[src/rtl/mac_tap_sequencer_if.sv]
// mac_tap_sequencer_if: sample input stream, coefficient write port, shared MAC
// operand/result lines and filtered-result output stream of the tap sequencer.
// With MACSEQ_SAT_EN defined the interface also carries the sticky sat_flag.
interface mac_tap_sequencer_if #(
   parameter int IDX_W = 3
);
   logic                    in_valid;
   logic                    in_ready;
   logic signed [24:0]      in_data;
   logic                    coef_wr;
   logic [IDX_W-1:0]        coef_addr;
   logic signed [17:0]      coef_data;
   logic                    coef_busy;
   logic signed [24:0]      mac_a;
   logic signed [17:0]      mac_b;
   logic signed [47:0]      mac_c;
   logic signed [47:0]      mac_out;
   logic                    out_valid;
   logic                    out_ready;
   logic signed [47:0]      out_data;
`ifdef MACSEQ_SAT_EN
   logic                    sat_flag;
`endif

   // environment side: feeds samples/coefficients, computes the MAC, takes results
   modport master (
      output in_valid, in_data, coef_wr, coef_addr, coef_data, mac_out, out_ready,
      input  in_ready, coef_busy, mac_a, mac_b, mac_c, out_valid, out_data
`ifdef MACSEQ_SAT_EN
      , input sat_flag
`endif
   );

   // sequencer side
   modport slave (
      input  in_valid, in_data, coef_wr, coef_addr, coef_data, mac_out, out_ready,
      output in_ready, coef_busy, mac_a, mac_b, mac_c, out_valid, out_data
`ifdef MACSEQ_SAT_EN
      , output sat_flag
`endif
   );
endinterface

[src/rtl/mac_tap_sequencer.sv]
// mac_tap_sequencer: steps one external 25x18+48 MAC through NTAPS FIR taps per
// accepted sample, using a circular delay line and a writable coefficient bank.
// Optional macro MACSEQ_SAT_EN clamps the result to SAT_W bits and adds a
// sticky sat_flag output.
module mac_tap_sequencer #(
   parameter int NTAPS = 8,
   parameter int IDX_W = $clog2(NTAPS),
   parameter int SAT_W = 32
) (
   input logic                clk,
   input logic                rst,
   mac_tap_sequencer_if.slave bus
);

   typedef enum logic [1:0] {IDLE, RUN, DONE} state_t;

   localparam logic [IDX_W-1:0] IDX_ONE = IDX_W'(1);
   localparam logic [IDX_W-1:0] K_LAST  = IDX_W'(NTAPS - 1);

   if (NTAPS < 2 || NTAPS > 64 || (NTAPS & (NTAPS - 1)) != 0 ||
       SAT_W < 2 || SAT_W > 48) begin : g_param_check
      $error("mac_tap_sequencer: unsupported NTAPS or SAT_W");
   end

   state_t             state;
   state_t             state_next;
   logic signed [24:0] sample [NTAPS];
   logic signed [17:0] coef   [NTAPS];
   logic [IDX_W-1:0]   wr_ptr;
   logic [IDX_W-1:0]   base;
   logic [IDX_W-1:0]   k;
   logic [IDX_W-1:0]   tap;
   logic signed [47:0] acc;
   logic signed [47:0] result;
   logic               accept;
   logic               coef_we;
   logic               last_tap;

   // Samples and coefficients may only change while idle, so a run always sees
   // a frozen delay line and coefficient bank.
   assign accept   = (state == IDLE) && bus.in_valid;
   assign coef_we  = (state == IDLE) && bus.coef_wr;
   assign last_tap = (k == K_LAST);
   // Delay line is walked backwards from the newest sample; power-of-two NTAPS
   // makes the index wrap for free.
   assign tap      = base - k;

   // State register
   always_ff @(posedge clk) begin
      if (rst) begin
         state <= IDLE;
      end else begin
         state <= state_next;
      end
   end

   // Next-state and handshake/operand outputs; the MAC sees zeros unless running
   always_comb begin
      state_next    = state;
      bus.in_ready  = 1'b0;
      bus.coef_busy = 1'b1;
      bus.out_valid = 1'b0;
      bus.mac_a     = '0;
      bus.mac_b     = '0;
      bus.mac_c     = '0;
      case (state)
         IDLE: begin
            bus.in_ready  = 1'b1;
            bus.coef_busy = 1'b0;
            if (bus.in_valid) begin
               state_next = RUN;
            end
         end
         RUN: begin
            bus.mac_a = sample[tap];
            bus.mac_b = coef[k];
            bus.mac_c = acc;
            if (last_tap) begin
               state_next = DONE;
            end
         end
         DONE: begin
            bus.out_valid = 1'b1;
            if (bus.out_ready) begin
               state_next = IDLE;
            end
         end
         default: begin
            state_next = IDLE;
         end
      endcase
   end

   // Delay-line and coefficient storage, both written only while idle
   always_ff @(posedge clk) begin
      if (rst) begin
         for (int i = 0; i < NTAPS; i++) begin
            sample[i] <= '0;
            coef[i]   <= '0;
         end
      end else begin
         if (accept) begin
            sample[wr_ptr] <= bus.in_data;
         end
         if (coef_we) begin
            coef[bus.coef_addr] <= bus.coef_data;
         end
      end
   end

   // Pointers and accumulator: a new sample restarts the tap walk, each RUN
   // cycle folds one product into acc
   always_ff @(posedge clk) begin
      if (rst) begin
         wr_ptr <= '0;
         base   <= '0;
         k      <= '0;
         acc    <= '0;
      end else if (accept) begin
         base   <= wr_ptr;
         wr_ptr <= wr_ptr + IDX_ONE;
         k      <= '0;
         acc    <= '0;
      end else if (state == RUN) begin
         acc <= bus.mac_out;
         k   <= k + IDX_ONE;
      end
   end

`ifdef MACSEQ_SAT_EN
   localparam logic signed [47:0] SAT_MAX = (48'sd1 <<< (SAT_W - 1)) - 48'sd1;
   localparam logic signed [47:0] SAT_MIN = -(48'sd1 <<< (SAT_W - 1));

   logic sat_flag;
   logic clamp_now;

   // The final accumulate happens on the last RUN cycle; judge the value that
   // is about to land in acc so the flag rises together with DONE
   assign clamp_now = (state == RUN) && last_tap &&
                      ((bus.mac_out > SAT_MAX) || (bus.mac_out < SAT_MIN));

   // Clamp the finished sum into the SAT_W range, kept sign-extended to 48 bits
   always_comb begin
      result = acc;
      if (acc > SAT_MAX) begin
         result = SAT_MAX;
      end else if (acc < SAT_MIN) begin
         result = SAT_MIN;
      end
   end

   // Sticky saturation indicator, only a reset clears it
   always_ff @(posedge clk) begin
      if (rst) begin
         sat_flag <= 1'b0;
      end else if (clamp_now) begin
         sat_flag <= 1'b1;
      end
   end

   assign bus.sat_flag = sat_flag;
`else
   assign result = acc;
`endif

   // Result is only presented while a finished sum is waiting to be taken
   assign bus.out_data = (state == DONE) ? result : '0;

endmodule

[src/flat_wrapper.sv]
// flat-port wrapper written by rule: the top's interface ports become plain ports
module mac_tap_sequencer_flat 
#(
   parameter int NTAPS = 8,
   parameter int IDX_W = $clog2(NTAPS),
   parameter int SAT_W = 32
)
  (clk, rst, bus_in_valid, bus_in_data, bus_coef_wr, bus_coef_addr, bus_coef_data, bus_mac_out, bus_out_ready, bus_in_ready, bus_coef_busy, bus_mac_a, bus_mac_b, bus_mac_c, bus_out_valid, bus_out_data);
  mac_tap_sequencer_if #(.IDX_W(IDX_W)) bus_i ();
  input logic clk;
  input logic rst;
  input wire logic [$bits(bus_i.in_valid)-1:0] bus_in_valid;
  input wire logic [$bits(bus_i.in_data)-1:0] bus_in_data;
  input wire logic [$bits(bus_i.coef_wr)-1:0] bus_coef_wr;
  input wire logic [$bits(bus_i.coef_addr)-1:0] bus_coef_addr;
  input wire logic [$bits(bus_i.coef_data)-1:0] bus_coef_data;
  input wire logic [$bits(bus_i.mac_out)-1:0] bus_mac_out;
  input wire logic [$bits(bus_i.out_ready)-1:0] bus_out_ready;
  output wire logic [$bits(bus_i.in_ready)-1:0] bus_in_ready;
  output wire logic [$bits(bus_i.coef_busy)-1:0] bus_coef_busy;
  output wire logic [$bits(bus_i.mac_a)-1:0] bus_mac_a;
  output wire logic [$bits(bus_i.mac_b)-1:0] bus_mac_b;
  output wire logic [$bits(bus_i.mac_c)-1:0] bus_mac_c;
  output wire logic [$bits(bus_i.out_valid)-1:0] bus_out_valid;
  output wire logic [$bits(bus_i.out_data)-1:0] bus_out_data;
  assign bus_i.in_valid = bus_in_valid;
  assign bus_i.in_data = bus_in_data;
  assign bus_i.coef_wr = bus_coef_wr;
  assign bus_i.coef_addr = bus_coef_addr;
  assign bus_i.coef_data = bus_coef_data;
  assign bus_i.mac_out = bus_mac_out;
  assign bus_i.out_ready = bus_out_ready;
  assign bus_in_ready = bus_i.in_ready;
  assign bus_coef_busy = bus_i.coef_busy;
  assign bus_mac_a = bus_i.mac_a;
  assign bus_mac_b = bus_i.mac_b;
  assign bus_mac_c = bus_i.mac_c;
  assign bus_out_valid = bus_i.out_valid;
  assign bus_out_data = bus_i.out_data;
  mac_tap_sequencer #(.NTAPS(NTAPS), .IDX_W(IDX_W), .SAT_W(SAT_W)) u_core (.clk(clk), .rst(rst), .bus(bus_i));
endmodule
[config.mk]
export PLATFORM = asap7
export DESIGN_NAME = mac_tap_sequencer_flat
export DESIGN_NICKNAME = d
export VERILOG_FILES = /design/src/rtl/mac_tap_sequencer_if.sv /design/src/rtl/mac_tap_sequencer.sv /design/src/flat_wrapper.sv
export SDC_FILE = /design/constraint.sdc
export NUM_CORES = 1
export LEC_CHECK = 0
export BUFFER_PORTS_ARGS = -buffer_cell BUFx4_ASAP7_75t_R
export CAP_MARGIN = 20
export CELL_PAD_IN_SITES_DETAIL_PLACEMENT = 0
export CELL_PAD_IN_SITES_GLOBAL_PLACEMENT = 2
export CORE_MARGIN = 1
export CORE_UTILIZATION = 42
export CORNER = BC
export CTS_CLUSTER_SIZE = 10
export DETAILED_ROUTE_END_ITERATION = 16
export PLACE_DENSITY_LB_ADDON = 0.08
export SYNTH_ARGS = -nofsm -noshare
export SYNTH_HDL_FRONTEND = slang
export SYNTH_SLANG_ARGS = --single-unit
[constraint.sdc]
# times in ps, capacitances in fF
create_clock -name clk -period 600 [get_ports clk]
set_input_delay 90 -clock clk [delete_from_list [all_inputs] [get_ports clk]]
set_output_delay 90 -clock clk [all_outputs]
set_load 2 [all_outputs]
---- Word-level counts from Yosys, hierarchy flattened ----
Memory sizes are Yosys's and may differ from the RTL's. A register that Yosys moved wholly into a read port is not among the register bits.
Index checks and enable logic that the tools add are counted.
Widths: inputs -> output; s select.
storage, ports and cells
  output and inout bits ................... 142
  bits of input ports ..................... 99
  memories kept ........................... 2
  register bits after elaboration ......... 59
  bits in writable memories ............... 344
  bits in read-only memories .............. 0
  latch bits .............................. 0
  logic and storage cells ................. 50
operators by class
  div/mod/pow operators ................... 0
  eq/ne operators ......................... 6
  muxes and demuxes ....................... 27
  bitwise logic cells ..................... 0
  shift operators ......................... 0
  reduce and logical (&&, ||, !) cells .... 7
  multiply operators ...................... 0
  $lt $le $gt $ge ......................... 0
  add/sub/neg operators ................... 3
memories
  memory         depth  bits a word  rd ports  clocked after memory_dff  wr ports  line                     RTL
  u_core.sample  8      25           1         0                         8         mac_tap_sequencer.sv:27  logic signed [24:0] sample [NTAPS];
  u_core.coef    8      18           1         1                         8         mac_tap_sequencer.sv:28  logic signed [17:0] coef [NTAPS];
operators by type and width
  kind                 count
  $mux 48              2
  $mux 25              2
  $mux 18              2
  $reduce_or 25->1     1
  $reduce_or 18->1     1
  $mux 1               13
  $mux 3               4
  $add 3x1->3 const B  2
  $mux 2               3
  $pmux 2 s3           1
  $ne 2x2->1 const B   2
  $eq 3x3->1 const B   1
  $reduce_and 3->1     1
  $sub 3x3->3          1
  $eq 2x1->1 const B   1
  $eq 2x2->1 const B   1
  $logic_and 1x1->1    2
  $logic_not 2->1      1
  $ne 2x1->1 const B   1
  $reduce_or 2->1      1

---- Depth between registers and ports, before layout ----
Gate-level depths: netlist of the first run.
  depth after elaboration ................. 7
  gate-level depth with buffers ........... 9
  mapped depth without buffers ............ 7

---- Least setup slack after synthesis of the first run ----
No wires, ideal clock.
  path kind ............................... register to output
  from .................................... reg u_core.k[0]
  to ...................................... out bus_mac_a[0]
  arrival ................................. 237.6 ps
  stages on the path, launching flop included .. 10
  slack ................................... 272.4 ps
  data required time ...................... 510.0 ps
  path buffers ............................ 2
  path through ............................ DFFHQNx1 INVx1 AND2x2 FAx1 BUFx2 BUFx2 NAND2x1 OA211x2 AO21x1 AO22x1
between the ends
  word-level cells in the longest chain between the ends .. 3
RTL lines
  item                    line                      RTL
  from (decl)             mac_tap_sequencer.sv:31   logic [IDX_W-1:0] k;
  from (signal assigned)  mac_tap_sequencer.sv:126  k <= k + IDX_ONE;
  $sub 3x3->3             mac_tap_sequencer.sv:46   assign tap = base - k;
  $mem_v2 8x25            --
  $mux 25                 mac_tap_sequencer.sv:66   case (state)
  to (decl)               flat_wrapper.sv:21        output wire logic [$bits(bus_i.mac_a)-1:0] bus_mac_a;
Every way passes these cells.

---- Worst setup path after layout of the first run ----
  from .................................... reg u_core.k[0]
  to ...................................... out bus_mac_a[23]
Same word-level chain as after synthesis.

==> results of run 1 <==
==> per-layer routing <==
layer / vias to the layer above / share of wire / global-route usage
M1: 7863 / - / -
M2: 11400 / 0.41 / 0.239
M3: 931 / 0.48 / 0.207
M4: 229 / 0.075 / 0.0300
M5: 0 / 0.041 / 0.0290
M6: 0 / 0 / 0
M7: - / 0 / 0
==> worst max-delay path: stages (launching register included) <==
cell      delay (ps)
DFFHQNx1          50
INVx1             14
AND2x2            18
FAx1              52
BUFx24            34
BUFx24            45
OA211x2           56
AO21x1            17
AO22x1            20
BUFx4             20
==> cell type report <==
cell class                      count  area share
Multi-Input combinational cell   1462       0.462
Sequential cell                   406       0.364
Timing Repair Buffer              261      0.0850
Clock buffer                       50      0.0463
Tap cell                          243      0.0218
Inverter                          152      0.0205
Clock inverter                      1    0.000224
==> layout by cell type (no fill, tap or decap), drive strengths merged <==
cell      n
INV     153
NAND2   266
AO32     18
XNOR2     5
AO21    173
OR4       6
XOR2      1
AO22     25
NAND3     1
DFFHQN  406
AND5      1
NOR2    188
OA211   163
FA        1
OA21    283
OR2       4
BUF     311
OAI21   199
OAI22    51
AND2     12
AO33     18
AND3     39
OR5       8
==> sequential cells by signal, summed over array words and instances (netlist names), named ones only <==
name and flops:
u_core.k 3, u_core.state 2, u_core.acc 48, u_core.coef 144
u_core.base 3, u_core.sample 200, u_core.wr_ptr 3
==> worst paths after layout <==
kind | start | endpoint | slack, ps | cells past startpoint
setup reg to reg | u_core.state[0]$_SDFFE_PP0P_ | u_core.acc[30]$_SDFFE_PP0P_ | 228 | 6
setup / recovery | u_core.k[0]$_SDFFE_PP0P_ | bus_mac_a[23] | 14 | 9
hold reg to reg | u_core.base[0]$_SDFFE_PP0P_ | u_core.base[0]$_SDFFE_PP0P_ | 44 | 1
hold / removal | bus_out_ready | u_core.state[1]$_SDFFE_PP0P_ | 41 | 3
==> logic make-up after synthesis <==
group	share of synthesized area
and+or+nand+nor	0.160
xor gates and xnor gates	0.00330
buffers and inverters	0.0807
AOI/OAI and AO/OA	0.350
DFF	0.406
adders and majority gates	0.000699
==> metrics by stage <==
stage | instance area, µm² | std cells | setup slack [ps]
global placement | 309 | 2522 | 187
CTS | 324 | 2573 | 101
detailed placement | 309 | 2522 | 187
finish | 325 | 2575 | 13.8
global route | 325 | 2575 | 6.65
floorplan | 292 | 2228 | 272
==> where the power goes <==
group	switching (W)	internal [W]	total (W)
sequential	0.0000316	0.00108	0.00111
clock	0.000424	0.000708	0.00113
combinational	0.000175	0.000155	0.000330
==> impl_metrics.yaml, run 1 <==
final_layout:
  layout.nets: 2429
  syn_to_final_growth_pct: 11.4
  regArea_um2: 118
  fillers: 3464
  multi_input_area_um2: 150
  utilization: 0.472
  n_antenna_cell: 0
  drive_gt1_frac: 0.361
timing:
  period_needed_ps: 586
  fmax_ghz: 1.71
  tightest_slew_ps: 378
  final_max_slew_viol_count: 95
  setup_viol: 0
  finClkSkew_ps: 6.75
  holdWs_ps: 41.2
  grt_setup_unrepaired: "false"
  period_share: 0.977
  finalSetupTns_ps: 0
  maxSlewHeadroom: -0.181
  hold_viol: 0
synth:
  syn_nets: 2328
  ys_seq_elements: 406
  yosysWarnings: 1
  synth_area_leaders: "DFFHQNx1 (41%), OA21x2 (9.9%), OAI21x1 (8.0%)"
  synth_top_area_cell: "DFFHQNx1"
  synth_area_um2: 292
  synth_top_area_frac: 0.406
  synth.most_common_cell: "DFFHQNx1"
  synthArstFlopShare: 0
  syn_avg_cell_area_um2: 0.131
  ys.flop_type: "DFFHQNx1"
  synth.distinct_cells: 33
  syn_inst: 2228
  synth_common_cells: "DFFHQNx1 (406), OA21x2 (283), NAND2x1 (264), OAI21x1 (199), NOR2x1 (187)"
  seq_area_frac_synth: 0.406
hold_path:
  hold_path.class: "in -> reg"
drt:
  finalWirelength_um: 7020
  drtPass1Iterations: 5
  vias: 20400
  drcViolationCount: 0
  drt-initial-drc-count: 356
  wl_per_cell_um: 2.72
  postRouteAntennaNets: 0
  dr_wl_m4_um: 526
  wl_m3_um: 3350
  m2_length_um: 2850
  vias_per_cell: 7.94
die:
  core_area_um2: 689
  rows: 97
  start_util: 0.424
  ioPinCount: 241
  fp.dieH_um: 28.4
  dieArea_um2: 805
  die-width_um: 28.4
worst_setup_path:
  crit_path_start_kind: "flop"
  crit_required_ps: 510
  end_kind: "output pin"
  arrival_ps: 496
  critPathKind: "reg -> out"
  crit_fanout: 130
outcome:
  outcome: "complete, but fails checks"
  violations: "slew limit"
placed_design:
  dp.final_hpwl_um: 4090
  port_buffers: 240
  gp_congestion: 0.560
power:
  peakVddDrop_mv: 3.43
  p_leak_nw: 220
  power.total_w: 0.00257
  power_density_nw_per_um2: 7900
clocking:
  clk_pin_slew_worst_paths_ps: 9
  cts_buffer_depth: 3
  cts_buffers: 46
  clkSinkCount: 406
  clkLatencyLatePin_ps: 72
  ctsResizeCount: 0
  clockRootBuffer: "BUFx8"
  cts.hold.buffers_added: 0
  cts_post_setup_buffers_inserted: 0
  cts_tree: "built"
  htree_num_levels: 2
global_routing:
  grtUsageTotal: 0.103
  grt_max_degree: 201
  overflow: 0
  grt_pass1_wl_um: 10500
  grt_pass1_vias: 18500
run:
  cap_viol_max_count: 0
No activity file was read; power rests on OpenSTA's default activity.
==> run 2, diff against run 1 <==
Settings changed: PLACE_DENSITY from default to 0.88, PLACE_DENSITY_LB_ADDON 0.08 to default, REMOVE_ABC_BUFFERS from default to 1.
==> run 2 against run 1 <==
Effect of this change:
- the run now ends clean
- register-to-register slack better by 49 ps
- core utilization decreased by 0.13 points
- power down 1.4%
- largest power group is now sequential cells
==> impl_metrics.yaml, run 2 (synthesized netlist as in run 1, its figures left out) <==
outcome:
  outcome: "finished clean"
timing:
  final_max_slew_viol_count: 0
  tightest_slew_ps: 282
  grt_setup_unrepaired: "false"
  hold_viol: 0
  holdWs_ps: 40.2
  period_needed_ps: 560
  fmax_ghz: 1.79
  period_share: 0.933
  setup_viol: 0
  finClkSkew_ps: 5.76
  maxSlewHeadroom: 0.118
global_routing:
  grtUsageTotal: 0.101
  overflow: 0
  grt_pass1_vias: 18700
  grt_max_degree: 137
  grt_pass1_wl_um: 10400
drt:
  vias_per_cell: 7.96
  finalWirelength_um: 6830
  wl_per_cell_um: 2.65
  drt-initial-drc-count: 392
  drtPass1Iterations: 4
  postRouteAntennaNets: 0
  drcViolationCount: 0
  vias: 20500
final_layout:
  fillers: 3471
  top_regs: "u_core.sample (200), u_core.coef (144), u_core.acc (48)"
  drive_gt1_frac: 0.361
  final_cell_mix: "DFFHQNx1 (405), OA21x2 (283), NAND2x1 (262)"
  utilization: 0.471
  top_register: "u_core.sample"
  layout_commonest_cell: "DFFHQNx1"
  n_antenna_cell: 0
  largest_register_ff_count: 200
  syn_to_final_growth_pct: 11.1
  layout.nets: 2429
power:
  peakVddDrop_mv: 3.86
  p_int_w: 0.00191
  power.total_w: 0.00253
  power.share.clock: 0.434
  p_leak_nw: 219
  power_density_nw_per_um2: 7810
  switching_share: 0.247
  seqPwrFrac: 0.437
  combPwrFrac: 0.129
  netSwitchingPower_w: 0.000626
clocking:
  clkSinkCount: 406
  cts_post_setup_buffers_inserted: 0
  clockRootBuffer: "BUFx8"
  cts_buffer_depth: 3
  ctsResizeCount: 0
  htree_num_levels: 2
  cts_buffers: 46
  cts.hold.buffers_added: 0
  clk_pin_slew_worst_paths_ps: 9
  clkLatencyLatePin_ps: 71
  cts_tree: "built"
die:
  dieArea_um2: 805
  die-width_um: 28.4
  fp.dieH_um: 28.4
  start_util: 0.424
  core_area_um2: 689
  rows: 97
  ioPinCount: 241
worst_setup_path:
  crit_path_start_kind: "flop"
  cp_slowest_cell: "OA211x2"
  path_cells: "INVx1 -> AND2x2 -> FAx1 -> BUFx24 -> OA211x2 -> AO21x1 -> AO22x1 -> BUFx4"
  cp_num_buf_inv: 3
  critPathTopFamily: "compound AO/OA/AOI/OAI gates"
  arrival_ps: 470
  critPathKind: "reg -> out"
  startpoint: "u_core.k[0]$_SDFFE_PP0P_"
  max_stage_delay_ps: 65
  crit_fanout: 136
  end_kind: "output pin"
  crit_required_ps: 510
  r2r-start: "u_core.state[1]$_SDFFE_PP0P_"
placed_design:
  dp.final_hpwl_um: 3990
  gp_congestion: 0.555
  port_buffers: 240
hold_path:
  hp-start: "bus_in_data[5]"
  hold_path.class: "in -> reg"
run:
  cap_viol_max_count: 0
run 2: cell types whose count changed in the layout (fill, tap and decap cells not counted), sizes merged:
cell	delta
BUF	-2
INV	+1
run 2: cell type report:
| cell class | instances | area (µm²) | share of cell area |
|---|---|---|---|
| multi-input combinational | 1462 | 150 | 0.463 |
| sequential | 406 | 118 | 0.365 |
| timing repair buffer | 261 | 27.2 | 0.0840 |
| clock buffer | 48 | 14.4 | 0.0445 |
| tap | 243 | 7.09 | 0.0219 |
| inverter | 152 | 6.68 | 0.0206 |
| clock inverter | 2 | 0.219 | 0.000675 |
run 2: worst register-to-register path, delay by kind of cell, from the launching register on:
kind | cells | stage delay [ps]
and+or+nand+nor | 3 | 164
buffers and inverters | 1 | 61
AOI/OAI and AO/OA | 1 | 20
DFF | 1 | 64
run 2: worst paths after layout:
check | endpoint | slack (ps) | depth (start not counted)
setup / recovery | bus_mac_a[24] | 40 | 8
hold / removal | u_core.sample[0][5]$_SDFFCE_PN0P_ | 40 | 2
hold reg to reg | u_core.base[0]$_SDFFE_PP0P_ | 44 | 1
setup reg to reg | u_core.sample[7][18]$_SDFFCE_PN0P_ | 277 | 5
run 2: per-layer routing:
layer	global-route usage	routed length, µm
M3	0.203	3330
M7	0	0
M5	0.0282	280
M4	0.0239	563
M2	0.234	2660
M6	0	0
run 2: power groups by stage:
stage / Sequential, W / Clock, W / Combinational (W)
6_report: 0.00111 / 0.00110 / 0.000327
5_1_grt: 0.00111 / 0.00115 / 0.000341
4_1_cts: 0.00111 / 0.00111 / 0.000322
3_5_place_dp: 0.00113 / 0 / 0.000321
3_3_place_gp: 0.00113 / 0 / 0.000319
2_1_floorplan: 0.00113 / 0 / 0.000392
run 2: per-stage QoR:
| stage | setup WS [ps] | cells | area, µm² | setup TNS [ps] |
|---|---|---|---|---|
| after floorplan | -1995 | 2020 | 275 | -52841 |
| after global placement | 187 | 2523 | 309 | 0 |
| after detailed placement | 183 | 2523 | 309 | 0 |
| after CTS | 103 | 2573 | 324 | 0 |
| after global routing | 37.3 | 2574 | 324 | 0 |
| final | 40.4 | 2574 | 324 | 0 |
